File: src/rtl/pipe_ctrl_pkg.sv
// Shared definitions for the pipeline hazard/stall controller:
// FSM state encoding, register-zero constant, default memory latency
// and the load-use detection helper.
package pipe_ctrl_pkg;

  typedef enum logic [1:0] {
    ST_RUN      = 2'd0,
    ST_MEM_WAIT = 2'd1
  } state_e;

  localparam logic [4:0] REG_ZERO    = 5'd0;
  localparam int         MEM_LAT_DEF = 1;

  // A load in ID/EX whose destination is read by the instruction in IF/ID.
  // Writes to $zero never create a dependency.
  function automatic logic load_use(
    input logic       memread,
    input logic [4:0] idex_rt,
    input logic [4:0] ifid_rs,
    input logic [4:0] ifid_rt
  );
    return memread && (idex_rt != REG_ZERO) &&
           ((idex_rt == ifid_rs) || (idex_rt == ifid_rt));
  endfunction

endpackage

File: src/rtl/hazard_ctrl_if.sv
// Pipeline-side bundle of the hazard controller: register fields and
// stage status flowing in, write/flush/bubble controls flowing out.
interface hazard_ctrl_if;

  logic [4:0] ifid_rs_i;
  logic [4:0] ifid_rt_i;
  logic       idex_memread_i;
  logic [4:0] idex_rt_i;
  logic       branch_taken_i;
  logic       exmem_memacc_i;

  logic       pc_write_o;
  logic       ifid_write_o;
  logic       ifid_flush_o;
  logic       idex_write_o;
  logic       idex_bubble_o;
  logic       exmem_write_o;
  logic       memwb_bubble_o;

  // Pipeline datapath side: supplies status, consumes controls.
  modport master (
    output ifid_rs_i, ifid_rt_i, idex_memread_i, idex_rt_i,
           branch_taken_i, exmem_memacc_i,
    input  pc_write_o, ifid_write_o, ifid_flush_o, idex_write_o,
           idex_bubble_o, exmem_write_o, memwb_bubble_o
  );

  // Hazard controller side.
  modport slave (
    input  ifid_rs_i, ifid_rt_i, idex_memread_i, idex_rt_i,
           branch_taken_i, exmem_memacc_i,
    output pc_write_o, ifid_write_o, ifid_flush_o, idex_write_o,
           idex_bubble_o, exmem_write_o, memwb_bubble_o
  );

endinterface

File: src/rtl/sat_counter.sv
// Increment-enable counter that sticks at all-ones instead of wrapping.
module sat_counter #(
  parameter int W = 16
) (
  input  logic         clk_i,
  input  logic         rst_i,
  input  logic         inc_i,
  output logic [W-1:0] cnt_o
);

  logic [W-1:0] cnt_q;
  logic [W-1:0] cnt_d;

  // Next count: step by one when enabled unless already saturated.
  always_comb begin
    cnt_d = cnt_q;
    if (inc_i && (cnt_q != {W{1'b1}})) begin
      cnt_d = cnt_q + W'(1);
    end else begin
      cnt_d = cnt_q;
    end
  end

  // Count register, cleared immediately by reset.
  always_ff @(posedge clk_i or posedge rst_i) begin
    if (rst_i) begin
      cnt_q <= {W{1'b0}};
    end else begin
      cnt_q <= cnt_d;
    end
  end

  assign cnt_o = cnt_q;

endmodule

File: src/rtl/hazard_ctrl.sv
// Pipeline hazard and stall controller for the 5-stage MIPS pipeline.
// Mealy control decode from the FSM state and pipeline status: load-use
// stalls, taken-branch flushes and fixed-latency data-memory freezes,
// plus saturating stall/flush performance counters.
module hazard_ctrl
  import pipe_ctrl_pkg::*;
#(
  parameter int MEM_LAT = MEM_LAT_DEF,
  parameter int CNT_W   = 16
) (
  input  logic             clk_i,
  input  logic             rst_i,
  hazard_ctrl_if.slave     hz,
  output logic [1:0]       state_o,
  output logic [CNT_W-1:0] stall_cnt_o,
  output logic [CNT_W-1:0] flush_cnt_o
);

  // The access cycle itself plus wait_cnt+1 MEM_WAIT cycles (the last one
  // releasing) yields exactly MEM_LAT-1 frozen cycles.
  localparam logic       MEM_STALL_EN = (MEM_LAT > 1);
  localparam int         WAIT_INIT    = (MEM_LAT > 1) ? (MEM_LAT - 2) : 0;
  localparam logic [3:0] WAIT_LOAD    = 4'(WAIT_INIT);

  state_e     state_q;
  state_e     state_d;
  logic [3:0] wait_q;
  logic [3:0] wait_d;
  logic       freeze_s;
  logic       rules_s;
  logic       lu_s;

  assign lu_s = load_use(hz.idex_memread_i, hz.idex_rt_i,
                         hz.ifid_rs_i, hz.ifid_rt_i);

  // Next-state and wait-count logic; selects freeze or hazard-rule mode.
  always_comb begin
    state_d  = state_q;
    wait_d   = wait_q;
    freeze_s = 1'b0;
    rules_s  = 1'b0;
    case (state_q)
      ST_RUN: begin
        if (MEM_STALL_EN && hz.exmem_memacc_i) begin
          freeze_s = 1'b1;
          wait_d   = WAIT_LOAD;
          state_d  = ST_MEM_WAIT;
        end else begin
          rules_s  = 1'b1;
        end
      end
      ST_MEM_WAIT: begin
        if (wait_q != 4'd0) begin
          freeze_s = 1'b1;
          wait_d   = wait_q - 4'd1;
        end else begin
          // Release cycle: the access completes, memacc is not re-examined.
          rules_s  = 1'b1;
          state_d  = ST_RUN;
        end
      end
      default: begin
        state_d = ST_RUN;
        wait_d  = 4'd0;
      end
    endcase
  end

  // Control output decode; reset forces pass-through, freeze beats
  // load-use, and load-use beats a taken branch.
  always_comb begin
    hz.pc_write_o     = 1'b1;
    hz.ifid_write_o   = 1'b1;
    hz.ifid_flush_o   = 1'b0;
    hz.idex_write_o   = 1'b1;
    hz.idex_bubble_o  = 1'b0;
    hz.exmem_write_o  = 1'b1;
    hz.memwb_bubble_o = 1'b0;
    if (rst_i) begin
      hz.pc_write_o = 1'b1;
    end else if (freeze_s) begin
      hz.pc_write_o     = 1'b0;
      hz.ifid_write_o   = 1'b0;
      hz.idex_write_o   = 1'b0;
      hz.exmem_write_o  = 1'b0;
      hz.memwb_bubble_o = 1'b1;
    end else if (rules_s && lu_s) begin
      hz.pc_write_o    = 1'b0;
      hz.ifid_write_o  = 1'b0;
      hz.idex_bubble_o = 1'b1;
    end else if (rules_s && hz.branch_taken_i) begin
      hz.ifid_flush_o = 1'b1;
    end else begin
      hz.pc_write_o = 1'b1;
    end
  end

  // FSM state and memory wait counter, cleared immediately by reset.
  always_ff @(posedge clk_i or posedge rst_i) begin
    if (rst_i) begin
      state_q <= ST_RUN;
      wait_q  <= 4'd0;
    end else begin
      state_q <= state_d;
      wait_q  <= wait_d;
    end
  end

  assign state_o = state_q;

  sat_counter #(.W(CNT_W)) u_stall_cnt (
    .clk_i (clk_i),
    .rst_i (rst_i),
    .inc_i (~hz.pc_write_o),
    .cnt_o (stall_cnt_o)
  );

  sat_counter #(.W(CNT_W)) u_flush_cnt (
    .clk_i (clk_i),
    .rst_i (rst_i),
    .inc_i (hz.ifid_flush_o),
    .cnt_o (flush_cnt_o)
  );

endmodule

File: src/flat_wrapper.sv
// flat-port wrapper written by rule: the top's interface ports become plain ports
module hazard_ctrl_flat import pipe_ctrl_pkg::*;
#(
  parameter int MEM_LAT = MEM_LAT_DEF,
  parameter int CNT_W   = 16
)
  (clk_i, rst_i, state_o, stall_cnt_o, flush_cnt_o, hz_ifid_rs_i, hz_ifid_rt_i, hz_idex_memread_i, hz_idex_rt_i, hz_branch_taken_i, hz_exmem_memacc_i, hz_pc_write_o, hz_ifid_write_o, hz_ifid_flush_o, hz_idex_write_o, hz_idex_bubble_o, hz_exmem_write_o, hz_memwb_bubble_o);
  hazard_ctrl_if hz_i ();
  input  logic clk_i;
  input  logic rst_i;
  output logic [1:0] state_o;
  output logic [CNT_W-1:0] stall_cnt_o;
  output logic [CNT_W-1:0] flush_cnt_o;
  input wire logic [$bits(hz_i.ifid_rs_i)-1:0] hz_ifid_rs_i;
  input wire logic [$bits(hz_i.ifid_rt_i)-1:0] hz_ifid_rt_i;
  input wire logic [$bits(hz_i.idex_memread_i)-1:0] hz_idex_memread_i;
  input wire logic [$bits(hz_i.idex_rt_i)-1:0] hz_idex_rt_i;
  input wire logic [$bits(hz_i.branch_taken_i)-1:0] hz_branch_taken_i;
  input wire logic [$bits(hz_i.exmem_memacc_i)-1:0] hz_exmem_memacc_i;
  output wire logic [$bits(hz_i.pc_write_o)-1:0] hz_pc_write_o;
  output wire logic [$bits(hz_i.ifid_write_o)-1:0] hz_ifid_write_o;
  output wire logic [$bits(hz_i.ifid_flush_o)-1:0] hz_ifid_flush_o;
  output wire logic [$bits(hz_i.idex_write_o)-1:0] hz_idex_write_o;
  output wire logic [$bits(hz_i.idex_bubble_o)-1:0] hz_idex_bubble_o;
  output wire logic [$bits(hz_i.exmem_write_o)-1:0] hz_exmem_write_o;
  output wire logic [$bits(hz_i.memwb_bubble_o)-1:0] hz_memwb_bubble_o;
  assign hz_i.ifid_rs_i = hz_ifid_rs_i;
  assign hz_i.ifid_rt_i = hz_ifid_rt_i;
  assign hz_i.idex_memread_i = hz_idex_memread_i;
  assign hz_i.idex_rt_i = hz_idex_rt_i;
  assign hz_i.branch_taken_i = hz_branch_taken_i;
  assign hz_i.exmem_memacc_i = hz_exmem_memacc_i;
  assign hz_pc_write_o = hz_i.pc_write_o;
  assign hz_ifid_write_o = hz_i.ifid_write_o;
  assign hz_ifid_flush_o = hz_i.ifid_flush_o;
  assign hz_idex_write_o = hz_i.idex_write_o;
  assign hz_idex_bubble_o = hz_i.idex_bubble_o;
  assign hz_exmem_write_o = hz_i.exmem_write_o;
  assign hz_memwb_bubble_o = hz_i.memwb_bubble_o;
  hazard_ctrl #(.MEM_LAT(MEM_LAT), .CNT_W(CNT_W)) u_core (.clk_i(clk_i), .rst_i(rst_i), .hz(hz_i), .state_o(state_o), .stall_cnt_o(stall_cnt_o), .flush_cnt_o(flush_cnt_o));
endmodule
File: config.mk
export PLATFORM = asap7
export DESIGN_NAME = hazard_ctrl_flat
export DESIGN_NICKNAME = d
export VERILOG_FILES = /design/src/rtl/pipe_ctrl_pkg.sv /design/src/rtl/hazard_ctrl_if.sv /design/src/rtl/sat_counter.sv /design/src/rtl/hazard_ctrl.sv /design/src/flat_wrapper.sv
export SDC_FILE = /design/constraint.sdc
export NUM_CORES = 1
export LEC_CHECK = 0
export ABC_AREA = 1
export BUFFER_PORTS_ARGS = -buffer_cell BUFx2_ASAP7_75t_R
export CAP_MARGIN = 0
export CORE_MARGIN = 1
export CORE_UTILIZATION = 45
export CORNER = TC
export CTS_CLUSTER_DIAMETER = 5
export DETAILED_ROUTE_END_ITERATION = 16
export GPL_TIMING_DRIVEN = 0
export PLACE_DENSITY_LB_ADDON = 0.12
export SLEW_MARGIN = 20
export SYNTH_ARGS = -nofsm -noshare
export SYNTH_HDL_FRONTEND = slang
export SYNTH_SLANG_ARGS = --single-unit
File: constraint.sdc
# times in ps, capacitances in fF
create_clock -name clk_i -period 338 [get_ports clk_i]
set_input_delay 50.7 -clock clk_i [delete_from_list [all_inputs] [get_ports clk_i]]
set_output_delay 50.7 -clock clk_i [all_outputs]
set_load 2 [all_outputs]
# ---- After elaboration in Yosys (flattened, before gate mapping)
# Cells that the tools add are included.
dict set report totals {
  regBits 38
}
dict set report classes {
  add_sub_neg 3
  n_eq_ne 7
  mux 22
  bitwise 2
  reduce_logical 12
}
# op count
set ops {}
lappend ops {{$add 16x1->16 const B} 2}
lappend ops {{$ne 16x16->1 const B} 2}
lappend ops {{$mux 1} 17}
lappend ops {{$eq 5x5->1} 2}
lappend ops {{$pmux 4 s2} 1}
lappend ops {{$logic_and 1x1->1} 6}
lappend ops {{$reduce_bool 5->1} 1}
lappend ops {{$mux 4} 1}
lappend ops {{$pmux 2 s2} 1}
lappend ops {{$reduce_and 2->1} 2}
lappend ops {{$reduce_bool 4->1} 1}
lappend ops {{$sub 4x1->4 const B} 1}
lappend ops {{$eq 2x1->1 const B} 1}
lappend ops {{$logic_not 2->1} 1}
lappend ops {{$mux 2} 1}
lappend ops {{$ne 2x1->1 const B} 1}
lappend ops {{$ne 2x2->1 const B} 1}
lappend ops {{$not 1->1} 2}
lappend ops {{$pmux 1 s2} 1}
lappend ops {{$logic_or 1x1->1} 1}

# ---- Logic depth before layout (Yosys ltp)
dict set report logic_depth {
  word_depth 9
  mapped_depth 9
  ltp_nobuf 8
}

# ---- Modules after synthesis
# A second synthesis with hierarchy kept.
dict set report hier_totals {
  hier_cells 293
  area_unflattened_um2 39.395
}
# mod instances cells_each area_each_um2 seq_area_each_um2
set modules_own_cells {}
lappend modules_own_cells {sat_counter 2 123 17.029 6.065}
lappend modules_own_cells {hazard_ctrl 1 47 5.336 0.000}

# ---- Worst setup path after synthesis
# Ideal clock, no wire load.
dict set report synth_timing {
  path_kind {flip-flop to flip-flop}
  start {register u_core.u_flush_cnt.cnt_q[0] (netlist: u_core.u_flush_cnt.cnt_o[0])}
  end {register u_core.u_flush_cnt.cnt_q[10] (netlist: u_core.u_flush_cnt.cnt_o[10])}
  setup_ps 23.3
  t_arrival_ps 266.1
  slack_ps 48.6
  path_stages_with_launch 10
  synth_period_minus_slack_ps 289.4
  path_cell_list {DFFASRHQNx1 NOR2x2 NAND2x2 NOR3x2 AND3x1 BUFx6f INVx3 BUFx12f NAND3x1 NAND2x1}
}
dict set report synth_via {
  elab_chain_cells 2
}
# item line
set synth_lines {}
lappend synth_lines {{start, declared} sat_counter.sv:11} ;# logic [W-1:0] cnt_q;
lappend synth_lines {{start signal, assigned} sat_counter.sv:27} ;# cnt_q <= {W{1'b0}};
lappend synth_lines {{start signal, assigned} sat_counter.sv:29} ;# cnt_q <= cnt_d;
lappend synth_lines {{parallel branches: the longest is 2 deep, another holds $add 16x1->16} --}
# Several ways; the timed one is not identified.
# A chain may end at the register's enable or synchronous reset.

# ---- Worst setup path after layout
dict set report layout_timing {
  start {register u_core.u_flush_cnt.cnt_q[0] (netlist: u_core.u_flush_cnt.cnt_o[0])}
  end {register u_core.u_flush_cnt.cnt_q[6] (netlist: u_core.u_flush_cnt.cnt_o[6])}
}
# Same word-level chain as after synthesis.

==> impl_metrics.env <==
export IMPL_drive_above_1_share_pct=41.3
export IMPL_dp_final_hpwl_um=532
export IMPL_num_rows=35
export IMPL_cp_data_arrival_time_ps=344
export IMPL_yosys_area_top_type="DFFASRHQNx1"
export IMPL_fin_nets=406
export IMPL_cts_sinks=32
export IMPL_io_pins=61
export IMPL_via_per_inst=5.52
export IMPL_maxSlewHeadroom_pct=73.2
export IMPL_grt_use_total_pct=6.48
export IMPL_dr_first_iter_drc_count=39
export IMPL_synth_top_cells_by_area="DFFASRHQNx1 29%, XOR2x2 11%, NOR2x1 9.1%"
export IMPL_min_period_ps=309
export IMPL_cp_end_kind="flop"
export IMPL_fillCellCount=508
export IMPL_path_cells="NOR2x2, NAND2x2, NOR3x2, AND3x1, BUFx6f, BUFx3, OAI21x1, NAND2x2"
export IMPL_vias=2521
export IMPL_syn_inst=288
export IMPL_power_leakage_nw=37.2
export IMPL_cts_max_level=2
export IMPL_drc_errors=0
export IMPL_portBuffers=54
export IMPL_clockBufferDepth=2
export IMPL_synth_avg_cell_area_um2=0.143
export IMPL_seq_area_frac_synth_pct=29.4
export IMPL_n_antenna_cell=0
export IMPL_rsz0062_at_grt="no"
export IMPL_synth_top_area_share_pct=29.4
export IMPL_drv_cap=0
export IMPL_area_growth_pct=20.5
export IMPL_yosys_area_share_xor_xnor_pct=14.4
export IMPL_clk_latency_ps=53
export IMPL_overflow=0
export IMPL_setup_slack_ps=28.8
export IMPL_cts_hold_buf=0
export IMPL_yosys_most_used_dff="DFFASRHQNx1"
export IMPL_path_max_fanout=10
export IMPL_critPathBufInv=2
export IMPL_grt_pass1_wl_um=1140
export IMPL_synth_fa_ha_area_share_pct=0
export IMPL_slowest_delay_ps=91
export IMPL_design_area_um2=49.7
export IMPL_syn_cell_area_um2=41.2
export IMPL_maxSlewViolCount=0
export IMPL_setup_viol=0
export IMPL_synth_comb_area_leader="simple AND/OR/NAND/NOR gates"
export IMPL_die_h_um=11.6
export IMPL_drtAntennaViolNets=0
export IMPL_synth_compound_area_share_pct=11.2
export IMPL_yosys_warnings=1
export IMPL_cp_common_cell="NAND2x2"
export IMPL_hp_class="input port to asynchronous set/reset pin"
export IMPL_place_area_um2=48.7
export IMPL_pre_cts_slack_ps=-22.9
export IMPL_synthArstFlopShare_pct=100
export IMPL_clkTransAtPathRegs_ps=34
export IMPL_cts_root_buffer="BUFx2"
export IMPL_synth_most_common_cell="NOR2x1"
export IMPL_worstMarginPinSlew_ps=85.8
export IMPL_synth_commonest_cells="43 x NOR2x1, 32 x DFFASRHQNx1, 31 x INVx1"
export IMPL_routed_wirelength_um=669
export IMPL_cp_required_ps=373
export IMPL_grt_pass1_vias=2488
export IMPL_critPathLaunchType="flop"
export IMPL_max_freq_ghz=3.23
export IMPL_path_delay_family="simple AND/OR/NAND/NOR gates"
export IMPL_hold_viol=0
export IMPL_p_per_area_nw_per_um2=10300
export IMPL_status="completed"
export IMPL_start_util_pct=45.9
export IMPL_fin_crit_sh_pct=91.5
export IMPL_gp_congestion=0.534
export IMPL_r2r_slack_ps=29
export IMPL_die_area_um2=134
export IMPL_cts_buffers=5
export IMPL_clock_skew_ps=5.31
export IMPL_max_vdd_ir_drop_uv=3580
export IMPL_cpMaxStageDelayCell="DFFASRHQNx1"
export IMPL_die_w_um=11.6
export IMPL_coreArea_um2=89.8
export IMPL_ys_types=32
export IMPL_critPathKind="flop to flop"
export IMPL_synthSimpleGateAreaFrac_pct=35.9
export IMPL_routedWlPerCell_um=1.46
export IMPL_ys_ff_latch=32
export IMPL_cts_tree="built"
export IMPL_firstDrtPassIters=2
export IMPL_grt_max_degree=36
final timing paths:
path,end,depth (start not counted),start
min in group clk_i,u_core.u_stall_cnt.cnt_o[9],4,rst_i
min,u_core.u_flush_cnt.cnt_o[0],2,rst_i
min reg2reg,u_core.u_stall_cnt.cnt_o[15],1,u_core.u_stall_cnt.cnt_o[15]
max in group asynchronous,u_core.u_flush_cnt.cnt_o[13],2,rst_i
max,u_core.u_flush_cnt.cnt_o[6],8,u_core.u_flush_cnt.cnt_o[0]
max reg2reg,u_core.u_flush_cnt.cnt_o[6],8,u_core.u_flush_cnt.cnt_o[0]
routing by layer:
| layer | track usage (%) | routed length, µm |
|---|---|---|
| M7 | 0 | 0 |
| M6 | 0 | 0 |
| M5 | 2.00 | 23 |
| M4 | 2.91 | 57 |
| M3 | 11.9 | 307 |
| M2 | 15.1 | 280 |
registers in the layout (all words and copies together) (netlist names):
name and flops:
u_core.u_stall_cnt.cnt_o 16, u_core.u_flush_cnt.cnt_o 16
cell usage in the layout (no fill, tap or decap), drive strengths merged:
cell	n
AND2	4
INV	44
NAND2	33
TIEHI	34
OR3	3
TIELO	3
NOR3	2
XOR2	30
OA21	1
OAI21	21
DFFASRHQN	32
NAND3	21
AND4	2
XNOR2	7
NOR2	50
BUF	76
AOI21	16
OR2	1
AND3	5
AO21	2
stage by stage:
step | cells | utilization [%] | hold slack [ps] | setup TNS [ps] | total power, mW
floorplan | 323 | - | 53.6 | 0 | 0.391
global placement | 447 | 54.3 | 55.6 | -21.6 | 0.443
detailed placement | 447 | 54.3 | 56.2 | -22.9 | 0.446
CTS | 455 | 55.1 | 22.4 | 0 | 0.518
global route | 457 | 55.3 | 14.3 | 0 | 0.536
finish | 457 | 55.3 | 15.7 | 0 | 0.512
logic make-up after synthesis:
logic type | after synthesis
buffers and inverters | 56
DFF | 32
xor gates and xnor gates | 37
AOI/OAI and AO/OA | 40
and+or+nand+nor | 121
other | 2
power breakdown:
group	switching [mW]	leakage (nW)	internal (mW)
combinational	0.144	31.2	0.124
sequential	0.0374	5.26	0.135
clock	0.0422	0.827	0.0301
total	0.224	37.2	0.289
cell type report:
class | instances | area [µm²] | area share [%]
tie | 37 | 1.62 | 3.26
timing repair buffer | 56 | 4.11 | 8.28
sequential | 32 | 12.1 | 24.4
buffer | 14 | 1.66 | 3.35
inverter | 42 | 2.04 | 4.11
tap | 70 | 2.04 | 4.11
clock inverter | 2 | 0.160 | 0.323
multi-input combinational | 198 | 25.3 | 51.0
clock buffer | 6 | 0.569 | 1.14
repair_timing:
action                     in CTS  in global routing
setup buffers                   0                  2
gates resized for setup         1                  1
setup endpoints to repair       1                  1
pin swaps                       0                  1
Power figures use the tool's default switching activity.
